File: src/rtl/seven_segment_scan_decoder.sv
// Seven-segment scan decoder: watches a multiplexed segment bus, waits for each
// {digit_en, seg} pattern to settle, and recovers the hex nibble shown on each digit.
module seven_segment_scan_decoder #(
    parameter int unsigned NUM_DIGITS    = 4,
    parameter int unsigned STABLE_CYCLES = 4
) (
    input  logic                    clk,
    input  logic                    reset_n,
    input  logic [6:0]              seg,
    input  logic [NUM_DIGITS-1:0]   digit_en,
    input  logic                    clear,
    output logic [4*NUM_DIGITS-1:0] hex_value,
    output logic [NUM_DIGITS-1:0]   digit_valid,
    output logic                    frame_done,
    output logic                    pattern_err,
    output logic                    select_err,
    output logic [7:0]              err_count
);

    localparam int unsigned SW     = NUM_DIGITS + 7;
    localparam logic [7:0]  STABLE = 8'(STABLE_CYCLES);

    logic [SW-1:0]         r_sample;
    logic [7:0]            r_count;
    logic                  r_strobe;
    logic [NUM_DIGITS-1:0] r_seen;

    logic [SW-1:0]         w_in;
    logic                  w_differ;
    logic [7:0]            w_count_d;
    logic                  w_fire;
    logic [NUM_DIGITS-1:0] w_en;
    logic [6:0]            w_seg;
    logic                  w_onehot;
    logic                  w_legal;
    logic [3:0]            w_nibble;
    logic [NUM_DIGITS-1:0] w_seen_set;

    assign w_in     = {digit_en, seg};
    assign w_differ = (w_in != r_sample);

    // Stability counter next state: restart on change, saturate at the threshold.
    always_comb begin
        if (w_differ) begin
            w_count_d = 8'd1;
        end else if (r_count == STABLE) begin
            w_count_d = r_count;
        end else begin
            w_count_d = r_count + 8'd1;
        end
    end

    // Fire only on the edge where the count first lands on the threshold.
    assign w_fire = (w_count_d == STABLE) && (w_differ || (r_count != STABLE));

    // Sample register, stability count and the registered capture strobe.
    always_ff @(posedge clk or negedge reset_n) begin
        if (!reset_n) begin
            r_sample <= '0;
            r_count  <= 8'd0;
            r_strobe <= 1'b0;
        end else begin
            if (w_differ) begin
                r_sample <= w_in;
            end
            r_count  <= w_count_d;
            r_strobe <= w_fire;
        end
    end

    assign w_en       = r_sample[SW-1:7];
    assign w_seg      = r_sample[6:0];
    assign w_onehot   = (w_en != '0) && ((w_en & (w_en - 1'b1)) == '0);
    assign w_seen_set = r_seen | w_en;

    // Segment pattern to nibble decode of the settled sample.
    always_comb begin
        w_legal  = 1'b1;
        w_nibble = 4'h0;
        case (w_seg)
            7'h3F: w_nibble = 4'h0;
            7'h06: w_nibble = 4'h1;
            7'h5B: w_nibble = 4'h2;
            7'h4F: w_nibble = 4'h3;
            7'h66: w_nibble = 4'h4;
            7'h6D: w_nibble = 4'h5;
            7'h7D: w_nibble = 4'h6;
            7'h07: w_nibble = 4'h7;
            7'h7F: w_nibble = 4'h8;
            7'h6F: w_nibble = 4'h9;
            7'h77: w_nibble = 4'hA;
            7'h7C: w_nibble = 4'hB;
            7'h39: w_nibble = 4'hC;
            7'h5E: w_nibble = 4'hD;
            7'h79: w_nibble = 4'hE;
            7'h71: w_nibble = 4'hF;
            default: w_legal = 1'b0;
        endcase
    end

    // Capture action: update the selected digit and status; clear overrides status only.
    always_ff @(posedge clk or negedge reset_n) begin
        if (!reset_n) begin
            hex_value   <= '0;
            digit_valid <= '0;
            r_seen      <= '0;
            frame_done  <= 1'b0;
            pattern_err <= 1'b0;
            select_err  <= 1'b0;
            err_count   <= 8'd0;
        end else begin
            frame_done <= 1'b0;
            if (r_strobe && w_onehot && w_legal) begin
                for (int i = 0; i < NUM_DIGITS; i++) begin
                    if (w_en[i]) begin
                        hex_value[4*i +: 4] <= w_nibble;
                    end
                end
            end
            if (clear) begin
                digit_valid <= '0;
                r_seen      <= '0;
                pattern_err <= 1'b0;
                select_err  <= 1'b0;
                err_count   <= 8'd0;
            end else if (r_strobe) begin
                if (!w_onehot) begin
                    select_err <= 1'b1;
                end else if (w_legal) begin
                    digit_valid <= digit_valid | w_en;
                    if (w_seen_set == '1) begin
                        r_seen     <= '0;
                        frame_done <= 1'b1;
                    end else begin
                        r_seen <= w_seen_set;
                    end
                end else begin
                    digit_valid <= digit_valid & ~w_en;
                    pattern_err <= 1'b1;
                    if (err_count != 8'hFF) begin
                        err_count <= err_count + 8'd1;
                    end
                end
            end
        end
    end

endmodule
File: config.mk
export PLATFORM = ihp-sg13g2
export DESIGN_NAME = seven_segment_scan_decoder
export DESIGN_NICKNAME = d
export VERILOG_FILES = /design/src/rtl/seven_segment_scan_decoder.sv
export SDC_FILE = /design/constraint.sdc
export NUM_CORES = 1
export LEC_CHECK = 0
export BUFFER_PORTS_ARGS = -buffer_cell sg13g2_buf_2
export CAP_MARGIN = 20
export CORE_AREA = 20 20 135 138
export CTS_BUF_LIST = sg13g2_buf_4 sg13g2_buf_8 sg13g2_buf_16
export DETAILED_ROUTE_END_ITERATION = 16
export DIE_AREA = 0 0 155 158
export PLACE_DENSITY = 0.62
export SLEW_MARGIN = 25
export SYNTH_ARGS = -nofsm -noshare
export SYNTH_HDL_FRONTEND = slang
export SYNTH_SLANG_ARGS = --single-unit
File: constraint.sdc
create_clock -name clk -period 3.9 [get_ports clk]
set_input_delay 0.78 -clock clk [delete_from_list [all_inputs] [get_ports clk]]
set_output_delay 0.78 -clock clk [all_outputs]
set_load 0.01 [all_outputs]
==> results of run 1 <==
-- sequential cells by signal, indices dropped and copies added (netlist names) --
name and cells:
digit_valid 4, err_count 8, frame_done 1, hex_value 16
pattern_err 1, r_count 8, r_sample 11, r_seen 4
r_strobe 1, select_err 1
-- critical path, stage by stage (launching register included) --
cell and delay, ns:
dfrbpq_1 0.20, buf_1 0.13, buf_1 0.15, and2_1 0.11, o21ai_1 0.04, a21oi_1 0.13, or4_2 0.30, buf_1 0.16
nor4_1 0.21, mux2_1 0.20
-- how the worst min path moves through the flow --
stage	from	end	slack (ns)	depth (start not counted)
after floorplan	r_seen[0]$_DFFE_PN0P_	r_seen[0]$_DFFE_PN0P_	0.27	2
after global placement	pattern_err$_DFFE_PN0P_	pattern_err$_DFFE_PN0P_	0.28	2
after detailed placement	select_err$_DFFE_PN0P_	select_err$_DFFE_PN0P_	0.29	2
after CTS	r_seen[0]$_DFFE_PN0P_	r_seen[0]$_DFFE_PN0P_	0.30	2
after global routing	r_seen[0]$_DFFE_PN0P_	r_seen[0]$_DFFE_PN0P_	0.31	2
final	r_seen[0]$_DFFE_PN0P_	r_seen[0]$_DFFE_PN0P_	0.30	2
-- metal layers --
| metal | vias up | GRT usage (%) |
|---|---|---|
| Metal1 | 1137 | - |
| Metal2 | 963 | 11.9 |
| Metal3 | 37 | 8.38 |
| Metal4 | 0 | 0 |
| Metal5 | - | 0 |
-- logic make-up after synthesis --
kind of cell    after synthesis
simple gates                117
flops                        55
buf+inv                      42
compound gates               40
xor+xnor                     21
mux                          19
-- where the power goes --
group | internal (mW) | switching (mW)
clock | 0.0859 | 0.117
combinational | 0.0193 | 0.0301
sequential | 0.759 | 0.00577
total | 0.864 | 0.153
-- cell usage after synthesis, types with 5 or more instances --
library cell  instances
nand2_1              21
buf_1                15
nor3_1                6
nor2b_1               8
nor2_1               24
mux2_1               19
a21oi_1              19
xnor2_1               5
nand3_1              14
nor4_1                7
inv_1                18
nand2b_1              9
o21ai_1              14
nand4_1              11
dfrbpq_1             55
xor2_1               16
-- cell type report --
class                   count  share of cell area [%]
clock inverters             1                  0.0974
flip-flops and latches     55                    48.2
repair buffers             66                    10.0
multi-input cells         197                    37.6
inverters                  18                    1.75
clock buffers               9                    2.34
-- metrics by stage --
stage	cell area (sq um)	hold WS [ns]	cells	power (mW)
finish	5590	0.296	346	1.02
global route	5590	0.308	346	1.05
CTS	5590	0.300	346	1.03
detailed placement	5450	0.286	336	0.826
global placement	5450	0.279	336	0.825
floorplan	5170	0.268	294	0.811
==> summary.md, run 1 <==
| Metric | Value |
|---|---|
| Syn_area_per_cell | `approximately 18 sq um` |
| Clk root buf | `buf_4` |
| Area Growth Syn to Fin | `7.99%` |
| Final TNS setup | `0 ns` |
| Arrival time at the worst endpoint | `roughly 1.9 ns` |
| Worst-Margin Slew | `0.291 ns` |
| Setup Fix Bufs, Post-CTS | `0` |
| Post-route minimum period | `between 1.5 and 2 ns` |
| Leakage dissipation | `slightly below 500 nW` |
| Vias in the first global route | `about 2,200` |
| Metal2 Wirelength | `4260 microns` |
| Worst-Skew Late Latency | `0.24 ns` |
| Tapcells | `0` |
| Routability congestion estimate from global placement | `between 0.4 and 0.5` |
| CP Capture Point | `err_count[3]$_DFFE_PN0P_` |
| Initial DRC count | `131` |
| Sequential cell area | `2690 sq um` |
| Fill cell count | `between 700 and 800` |
| CTS buffer count | `9` |
| Via-per-instance ratio | `6.18` |
| RSZ-0062 raised after global routing | `no` |
| Largest net degree at the start of global routing | `9` |
| Seq/Total Area, Yosys | `about 52%` |
| Clock sink total | `55` |
| Largest family of logic cells by synthesized area | `simple AND/OR/NAND/NOR gates` |
| Core ar. | `roughly 13,000 sq um` |
| Pre-Repair DR Iteration Count | `4` |
| Antenna diodes | `0` |
| Deepest clock path buffer count | `2` |
| Multi-input logic area | `2100 sq um` |
| Worst Setup SP | `r_sample[0]$_DFFE_PN0P_` |
| Final clock skew | `~0.0066 ns` |
| Max VDD drop | `~0.0022 V` |
| Mapped Area | `about 5200 sq um` |
| #FFs+latches synth | `55` |
| Ys flop type | `dfrbpq_1` |
| Mapped Cells | `~290` |
| Resize count post-CTS | `0` |
| Setup Crit Path Kind | `reg -> reg` |
| First-pass GRT wire length | `about 14,000 microns` |
| Most frequent cells in the layout | `dfrbpq_1, buf_2, nor2_1` |
| PortBufs | `between 40 and 50` |
| Post-Syn Nets | `between 300 and 400` |
| Worst R2R Start | `r_sample[0]$_DFFE_PN0P_` |
| DRC violations left | `0` |
| Relative slew slack | `between 80% and 90%` |
| Fin. Hold Viols | `0` |
| Pins over their fanout limit | `0` |
| Final setup viols | `0` |
| Initial antenna violation count | `0` |
| Die area | `24,500 sq um` |
| Metal3 wire len | `around 4200 microns` |
| Worst Reg-to-Reg Cells | `9` |
| Most common cell after layout, fill and taps aside | `dfrbpq_1` |
| Distinct cells, synth | `33` |
| Final ANT Viol Nets | `0` |
| Mux cell area share after synthesis | `approximately 6.7%` |
| Highest metal used | `Metal4` |
| H-tree depth | `3` |
| Post-Route WL | `8580 microns` |
| Fin. max-slew vios | `0` |
| Worst-path clk slew | `roughly 0.050 ns` |
| Fmax | `approximately 0.57 GHz` |
| CP required | `between 4 and 5 ns` |
| Total track usage | `under 10%` |
| Simple-gate area share of the yosys netlist | `between 20% and 30%` |
| DR vias | `2,137` |
| Routed wire per std cell | `24.8 microns` |
| Synth warn | `1` |
| Final #Nets | `361` |
| Cell taking the most area after synthesis | `dfrbpq_1` |
| Status | `complete, no violations` |
| Min-delay worst type | `reg -> reg` |
| CP startpoint kind | `flop` |
| Flop2flop setup slack | `2.16 ns` |
| Die width | `between 150 and 200 microns` |
| Pwr Density | `around 180 nW/um^2` |
| Final core utilization | `43.0%` |
| CTS tree | `built` |
| Post-synth top area share | `a little over half` |
| Hold bufs inserted after CTS | `0` |
| Ports | `between 40 and 50` |
| Share of cells above drive strength 1 | `between 10% and 20%` |
| CP Capture Type | `flop` |
| Routed wl Metal4 | `145 microns` |
| Post-synthesis compound-gate area fraction | `7.47%` |
| XOR/XNOR Fraction of Synth Area | `between 5 and 6%` |
| Worst-path fanout max | `8` |
| Reg2reg end | `err_count[3]$_DFFE_PN0P_` |
| Setup WS pre-CTS | `approximately 2.2 ns` |
| Max_cap viols | `0` |
| FP Rows | `30` |
| Period utilisation layout | `between 40% and 50%` |
| Final HPWL DP | `approximately 6700 microns` |
| Initial Util | `39.8%` |
| Die Ht | `between 150 and 200 microns` |
| Top cells by area, synth | `dfrbpq_1, mux2_1, xor2_1` |
| Total grt overflow | `0` |
| PnR worst setup slack | `2.16 ns` |
Note: power is estimated with default switching activity, not from simulation.
==> inputs of run 2 (changes only) <==
--- a/config.mk
+++ b/config.mk
@@ -11,7 +11,7 @@
 export CTS_BUF_LIST = sg13g2_buf_4 sg13g2_buf_8 sg13g2_buf_16
 export DETAILED_ROUTE_END_ITERATION = 16
 export DIE_AREA = 0 0 155 158
-export PLACE_DENSITY = 0.62
+export PLACE_DENSITY = 0.64
 export SLEW_MARGIN = 25
 export SYNTH_ARGS = -nofsm -noshare
 export SYNTH_HDL_FRONTEND = slang
==> constraint.sdc (replaced) <==
create_clock -name clk -period 1.6 [get_ports clk]
set_input_delay 0.32 -clock clk [delete_from_list [all_inputs] [get_ports clk]]
set_output_delay 0.32 -clock clk [all_outputs]
set_load 0.01 [all_outputs]
==> summary.md, run 2 (synthesized netlist as in run 1, its figures left out) <==
| Metric | Value |
|---|---|
| Status | `complete, no violations` |
| Pwr Total | `2.49 mW (+140%)` |
| Max VDD drop | `0.00921 V (+320%)` |
| CTS buffer count | `9 (unchanged)` |
| Arrival time at the worst endpoint | `1.61 ns (-0.26 ns)` |
| Most flops, register | `hex_value` |
| Routed wire per std cell | `24.6 microns (-0.90%)` |
| CP required | `1.72 ns (-2.30 ns)` |
| Max_cap viols | `0 (unchanged)` |
| Final instance area | `5710 sq um (+2.1%)` |
| Deepest clock path buffer count | `2 (unchanged)` |
| Share of cells above drive strength 1 | `20.1% (+3.1 points)` |
| Final setup viols | `0 (unchanged)` |
| Relative slew slack | `90.1% (+1.7 points)` |
| Dpl cell area | `5530 sq um (+1.5%)` |
| Initial antenna violation count | `0 (unchanged)` |
| CP Capture Type | `flop` |
| Setup WS pre-CTS | `0.122 ns (-2.04 ns)` |
| Total track usage | `5.00% (+0.041 points)` |
| Fill cell count | `806 (+1.5%)` |
| Fin Hold WS | `0.177 ns (-0.119 ns)` |
| Clock sink total | `55 (unchanged)` |
| Metal3 wire len | `4270 microns (+2.3%)` |
| Worst-Skew Late Latency | `0.23 ns (about the same)` |
| Worst-path clk slew | `0.05 ns (about the same)` |
| Ports | `45 (unchanged)` |
| Placed cells | `344 (+2.4%)` |
| Final ANT Viol Nets | `0 (unchanged)` |
| Min-delay worst type | `in -> reg` |
| Most frequent cells in the layout | `dfrbpq_1, buf_2, nor2_1` |
| Final #Nets | `373 (+3.3%)` |
| Die width | `155 microns (unchanged)` |
| PortBufs | `44 (unchanged)` |
| Area Growth Syn to Fin | `10.3%` |
| Post-route minimum period | `1.49 ns (-0.255 ns)` |
| Pwr Density | `436 nW/um^2 (+140%)` |
| H-tree depth | `3 (unchanged)` |
| Clk root buf | `buf_4` |
| Largest net degree at the start of global routing | `9 (unchanged)` |
| Fin. max-slew vios | `0 (unchanged)` |
| Leakage dissipation | `476 nW (-2.2%)` |
| Metal2 Wirelength | `4410 microns (+3.5%)` |
| Initial Util | `39.8% (unchanged)` |
| Worst-Margin Slew | `0.248 ns (-0.0432 ns)` |
| Vias in the first global route | `2,231 (+2.7%)` |
| DRC violations left | `0 (unchanged)` |
| CTS tree | `built` |
| Worst-path fanout max | `8 (unchanged)` |
| Max FFs per register | `16 (unchanged)` |
| Die Ht | `158 microns (unchanged)` |
| Routability congestion estimate from global placement | `0.503 (+2.8%)` |
| Post-Route WL | `8800 microns (+2.5%)` |
| Final clock skew | `0.00503 ns (-0.00161 ns)` |
| DR vias | `2,141 (+0.19%)` |
| FP Rows | `30 (unchanged)` |
| Initial DRC count | `107 (-18%)` |
| Pre-Repair DR Iteration Count | `4 (unchanged)` |
| Fin cells | `358 (+3.5%)` |
| Final HPWL DP | `6940 microns (+3.9%)` |
| Pins over their fanout limit | `0 (unchanged)` |
| Fmax | `0.671 GHz (+17%)` |
| Largest regs | `hex_value: 16 flops, r_sample: 11 flops` |
| Setup Crit Path Kind | `reg -> reg` |
| Sequential cell area | `2700 sq um (about the same)` |
| Routed wl Metal4 | `116 microns (-20%)` |
| Die area | `24,500 sq um (unchanged)` |
| Fin. Hold Viols | `0 (unchanged)` |
| Core ar. | `13,000 sq um (unchanged)` |
| Tapcells | `0 (unchanged)` |
| Antenna diodes | `0 (unchanged)` |
| Multi-input logic area | `2110 sq um (+0.26%)` |
| Total grt overflow | `0 (unchanged)` |
| Via-per-instance ratio | `5.98 (-3.2%)` |
| CP startpoint kind | `flop` |
| PnR worst setup slack | `0.110 ns (-2.05 ns)` |
| First-pass GRT wire length | `13,700 microns (+0.43%)` |
| Period utilisation layout | `93.1% (+48 points)` |
## run 2: cell type report
class,instances,share of cell area (%)
Clock buffer,9,2.29
Clock inverter,1,0.0954
Inverter,18,1.72
Multi-Input combinational cell,197,36.9
Sequential cell,55,47.2
Timing Repair Buffer,78,11.8
## run 2: final timing paths
path                                    startpoint  cells after the start                  endpoint  slack, ns
setup / recovery           r_sample[1]$_DFFE_PN0P_                      8  err_count[2]$_DFFE_PN0P_       0.11
hold / removal                              seg[4]                      1   r_sample[4]$_DFFE_PN0P_       0.18
setup reg to reg           r_sample[1]$_DFFE_PN0P_                      8  err_count[2]$_DFFE_PN0P_       0.11
hold reg to reg              r_seen[3]$_DFFE_PN0P_                      2     r_seen[3]$_DFFE_PN0P_       0.30
max in group asynchronous                  reset_n                      3   r_sample[1]$_DFFE_PN0P_       0.85
min in group asynchronous                  reset_n                      1  err_count[6]$_DFFE_PN0P_       0.33
## run 2: metal layers
metal   up-vias  global-route usage (%)  part of all wire (%)
Metal5        -                       0                     0
Metal4        0                       0                   1.3
Metal3       25                    8.83                    49
Metal2      951                    11.5                    50
Metal1     1165                       -                     -
## run 2: report_power, final
group | switching (mW) | internal [mW]
registers | 0.0131 | 1.85
logic | 0.0781 | 0.0547
clock network | 0.281 | 0.209
## run 2: worst max-delay path, stage by stage, from the launching register on
cell      delay (ns)
dfrbpq_1        0.19
buf_2           0.12
inv_1           0.11
nor4_1          0.09
or2_1           0.13
or4_2           0.30
buf_2           0.12
nor3_1          0.13
mux2_1          0.18
## run 2: stage by stage
step,TNS [ns],utilization (%)
finish,0,43.9
global route,-0.0184,43.9
floorplan,0,-
CTS,0,43.6
detailed placement,0,42.5
global placement,0,42.5
## run 2: timing repair
item	4_1_cts	5_1_grt
resized for setup	0	4
hold endpoints to repair	0	0
hold buffers	0	0
endpoints found under the setup margin	0	9
setup buffers	0	4
==> inputs of run 3 (changes only) <==
--- a/config.mk
+++ b/config.mk
@@ -5,12 +5,14 @@
 export SDC_FILE = /design/constraint.sdc
 export NUM_CORES = 1
 export LEC_CHECK = 0
+export ABC_AREA = 1
 export BUFFER_PORTS_ARGS = -buffer_cell sg13g2_buf_2
 export CAP_MARGIN = 20
-export CORE_AREA = 20 20 135 138
+export CORE_AREA = 20 20 134 137
 export CTS_BUF_LIST = sg13g2_buf_4 sg13g2_buf_8 sg13g2_buf_16
+export CTS_CLUSTER_DIAMETER = 80
 export DETAILED_ROUTE_END_ITERATION = 16
-export DIE_AREA = 0 0 155 158
+export DIE_AREA = 0 0 154 157
 export PLACE_DENSITY = 0.64
 export SLEW_MARGIN = 25
 export SYNTH_ARGS = -nofsm -noshare
==> summary.md, run 3 <==
| Metric | Value |
|---|---|
| Pwr Density | `451 nW/um^2 (+3.4%)` |
| Most frequent cells after synthesis | `nand2_1, dfrbpq_1, nor2_1` |
| DR vias | `2,220 (+3.7%)` |
| Final TNS setup | `0 ns (unchanged)` |
| Sequential cell area | `2690 sq um (about the same)` |
| Final #Nets | `403 (+8.0%)` |
| CTS tree | `built` |
| DRC violations left | `0 (unchanged)` |
| Vias in the first global route | `2,399 (+7.5%)` |
| Dpl cell area | `5450 sq um (-1.5%)` |
| Share of cells above drive strength 1 | `20.4% (+0.25 points)` |
| Final ANT Viol Nets | `0 (unchanged)` |
| Die area | `24,200 sq um (-1.3%)` |
| #FFs+latches synth | `55 (unchanged)` |
| Final instance area | `5590 sq um (-2.0%)` |
| Max FFs per register | `16 (unchanged)` |
| Core ar. | `12,900 sq um (-0.84%)` |
| Post-synth top area share | `53.1% (+0.98 points)` |
| Fin cells | `388 (+8.4%)` |
| Flop2flop setup slack | `0.19 ns (+0.08 ns)` |
| First-pass GRT wire length | `14,200 microns (+3.5%)` |
| Via-per-instance ratio | `5.72 (-4.3%)` |
| RSZ-0062 raised after global routing | `no` |
| Routed wire per std cell | `22.0 microns (-10%)` |
| Fmax | `0.711 GHz (+5.9%)` |
| Most common cell after layout, fill and taps aside | `nand2_1` |
| Total grt overflow | `0 (unchanged)` |
| Max_cap viols | `0 (unchanged)` |
| Fill cell count | `815 (+1.1%)` |
| Worst-path fanout max | `8 (unchanged)` |
| Final HPWL DP | `6860 microns (-1.1%)` |
| CTS buffer count | `9 (unchanged)` |
| Post-route minimum period | `1.41 ns (-0.0830 ns)` |
| Leakage dissipation | `476 nW (about the same)` |
| Mapped Area | `5080 sq um (-1.9%)` |
| Max VDD drop | `0.00688 V (-25%)` |
| Die Ht | `157 microns (-0.63%)` |
| Top-count cell post-synth | `nand2_1` |
| Antenna diodes | `0 (unchanged)` |
| Initial DRC count | `77 (-28%)` |
| Relative slew slack | `82.7% (-7.4 points)` |
| Post-Syn Nets | `346 (+12%)` |
| Min-delay worst type | `in -> reg` |
| Syn_area_per_cell | `15.3 sq um (-13%)` |
| Ys flop type | `dfrbpq_1` |
| Cell taking the most area after synthesis | `dfrbpq_1` |
| Sw frac | `15.3% (+0.34 points)` |
| CP required | `1.70 ns (-0.02 ns)` |
| Mapped Cells | `332 (+13%)` |
| Synth warn | `1 (unchanged)` |
| Deepest clock path buffer count | `2 (unchanged)` |
| Pre-Repair DR Iteration Count | `4 (unchanged)` |
| CP startpoint kind | `flop` |
| Clk root buf | `buf_4` |
| Period utilisation layout | `87.9% (-5.2 points)` |
| Largest regs | `hex_value: 16 flops, r_sample: 11 flops` |
| Initial Util | `39.4% (-0.41 points)` |
| Top cells by area, synth | `dfrbpq_1, nand2_1, nor2_1` |
| Multi-input logic area | `2090 sq um (-0.95%)` |
| Comb pwr share | `5.3% (about the same)` |
| Hold bufs inserted after CTS | `0 (unchanged)` |
| Worst-path clk slew | `0.05 ns (about the same)` |
| Setup Crit Path Kind | `reg -> reg` |
| Clock sink total | `55 (unchanged)` |
| Resize count post-CTS | `0 (unchanged)` |
| Fin. Hold Viols | `0 (unchanged)` |
| Clock share of power | `19.6% (about the same)` |
| Total track usage | `5.14% (+0.14 points)` |
| Tapcells | `0 (unchanged)` |
| Fin. max-slew vios | `0 (unchanged)` |
| Sw power | `386 uW (+3.6%)` |
| Pins over their fanout limit | `0 (unchanged)` |
| PortBufs | `44 (unchanged)` |
| FP Rows | `30 (unchanged)` |
| Sequential power share | `75.1% (+0.2 points)` |
| Die width | `154 microns (-0.65%)` |
| Final setup viols | `0 (unchanged)` |
| Seq/Total Area, Yosys | `53.1% (+0.98 points)` |
| Distinct cells, synth | `24 (-27%)` |
| Arrival time at the worst endpoint | `1.51 ns (-0.10 ns)` |
| Initial antenna violation count | `0 (unchanged)` |
| Worst-Margin Slew | `0.434 ns (+0.186 ns)` |
| Final clock skew | `0.00807 ns (+0.00304 ns)` |
| Area Growth Syn to Fin | `10.1%` |
| P_int | `2.13 mW (+0.90%)` |
| Worst-Skew Late Latency | `0.24 ns (about the same)` |
| Routability congestion estimate from global placement | `0.480 (-4.6%)` |
| Placed cells | `377 (+9.6%)` |
| Ports | `45 (unchanged)` |
| Post-Route WL | `8540 microns (-2.9%)` |
| H-tree depth | `3 (unchanged)` |
| Largest net degree at the start of global routing | `9 (unchanged)` |
| CP Capture Type | `flop` |
| Most flops, register | `hex_value` |
| Most frequent cells in the layout | `nand2_1, dfrbpq_1, buf_2` |
| Status | `complete, no violations` |
[run 3: changes by cell type after synthesis, moves of 5 or more]
cell and change:
nand2_1 +55, mux2_1 -19, a21oi_1 -15, o21ai_1 +14, nor2_1 +12, nand2_2 +11
nand4_1 -11, nor3_1 +10, xor2_1 -7, nor2b_1 -6, inv_1 +5, nor2b_2 +5
[run 3: power by group through the flow]
stage / logic, mW / registers [mW] / clock network (mW)
2_1_floorplan: 0.0844 / 1.92 / 0
3_3_place_gp: 0.134 / 1.92 / 0
3_5_place_dp: 0.135 / 1.92 / 0
4_1_cts: 0.136 / 1.89 / 0.512
5_1_grt: 0.151 / 1.89 / 0.551
6_report: 0.134 / 1.89 / 0.494
[run 3: through the flow]
stage | setup WS [ns] | hold slack (ns) | power (mW) | utilization [%]
floorplan | 0.433 | 0.267 | 2.00 | -
global placement | 0.179 | 0.276 | 2.05 | 42.3
detailed placement | 0.164 | 0.281 | 2.05 | 42.3
CTS | 0.145 | 0.166 | 2.54 | 43.3
global route | 0.0435 | 0.150 | 2.60 | 43.4
finish | 0.193 | 0.176 | 2.52 | 43.4
[run 3: critical path, cell delays in order, from the launching register on]
cell,delay [ns]
dfrbpq_1,0.26
nand2_2,0.10
nor2_2,0.11
nand2_1,0.08
nand2_1,0.07
nor2_1,0.05
nand2_2,0.04
nor2_2,0.06
nor2_2,0.17
nand2_2,0.19
o21ai_1,0.14
[run 3: kinds of logic (layout without fill, tap and decap cells)]
family | Yosys count | count (layout) | synth area share, %
AOI/OAI and AO/OA | 32 | 32 | 5.72
xor gates and xnor gates | 16 | 16 | 4.57
buffers and inverters | 42 | 98 | 5.86
DFF | 55 | 55 | 53.1
and+or+nand+nor | 187 | 187 | 30.8
[run 3: per-layer routing]
metal | share of wire [%] | track usage (%) | wire length, microns | vias up
Metal1 | - | - | - | 1210
Metal4 | 1.5 | 0 | 131 | 0
Metal5 | 0 | 0 | 0 | -
Metal2 | 53 | 13.2 | 4540 | 985
Metal3 | 45 | 8.06 | 3870 | 25
[run 3: area by class of cell]
cell class / instances / area share (%)
Sequential cell: 55 / 48.2
Multi-Input combinational cell: 235 / 37.3
Timing Repair Buffer: 62 / 9.47
Inverter: 26 / 2.63
Clock buffer: 9 / 2.34
Clock inverter: 1 / 0.0973
[run 3: worst paths after layout]
| check | startpoint | end | depth (start not counted) |
|---|---|---|---|
| min in group asynchronous | reset_n | r_sample[7]$_DFFE_PN0P_ | 1 |
| worst max register to register | r_sample[2]$_DFFE_PN0P_ | hex_value[1]$_DFFE_PN0P_ | 10 |
| worst min register to register | hex_value[7]$_DFFE_PN0P_ | hex_value[7]$_DFFE_PN0P_ | 2 |
| max in group asynchronous | reset_n | hex_value[11]$_DFFE_PN0P_ | 3 |
| worst min-delay path | digit_en[0] | r_sample[7]$_DFFE_PN0P_ | 1 |
| worst max-delay path | r_sample[2]$_DFFE_PN0P_ | hex_value[1]$_DFFE_PN0P_ | 10 |
[run 3: what timing repair did]
| item | CTS | global route |
|---|---|---|
| endpoints found under the setup margin | 0 | 5 |
| setup buffers | 0 | 1 |
| hold endpoints to repair | 0 | 0 |
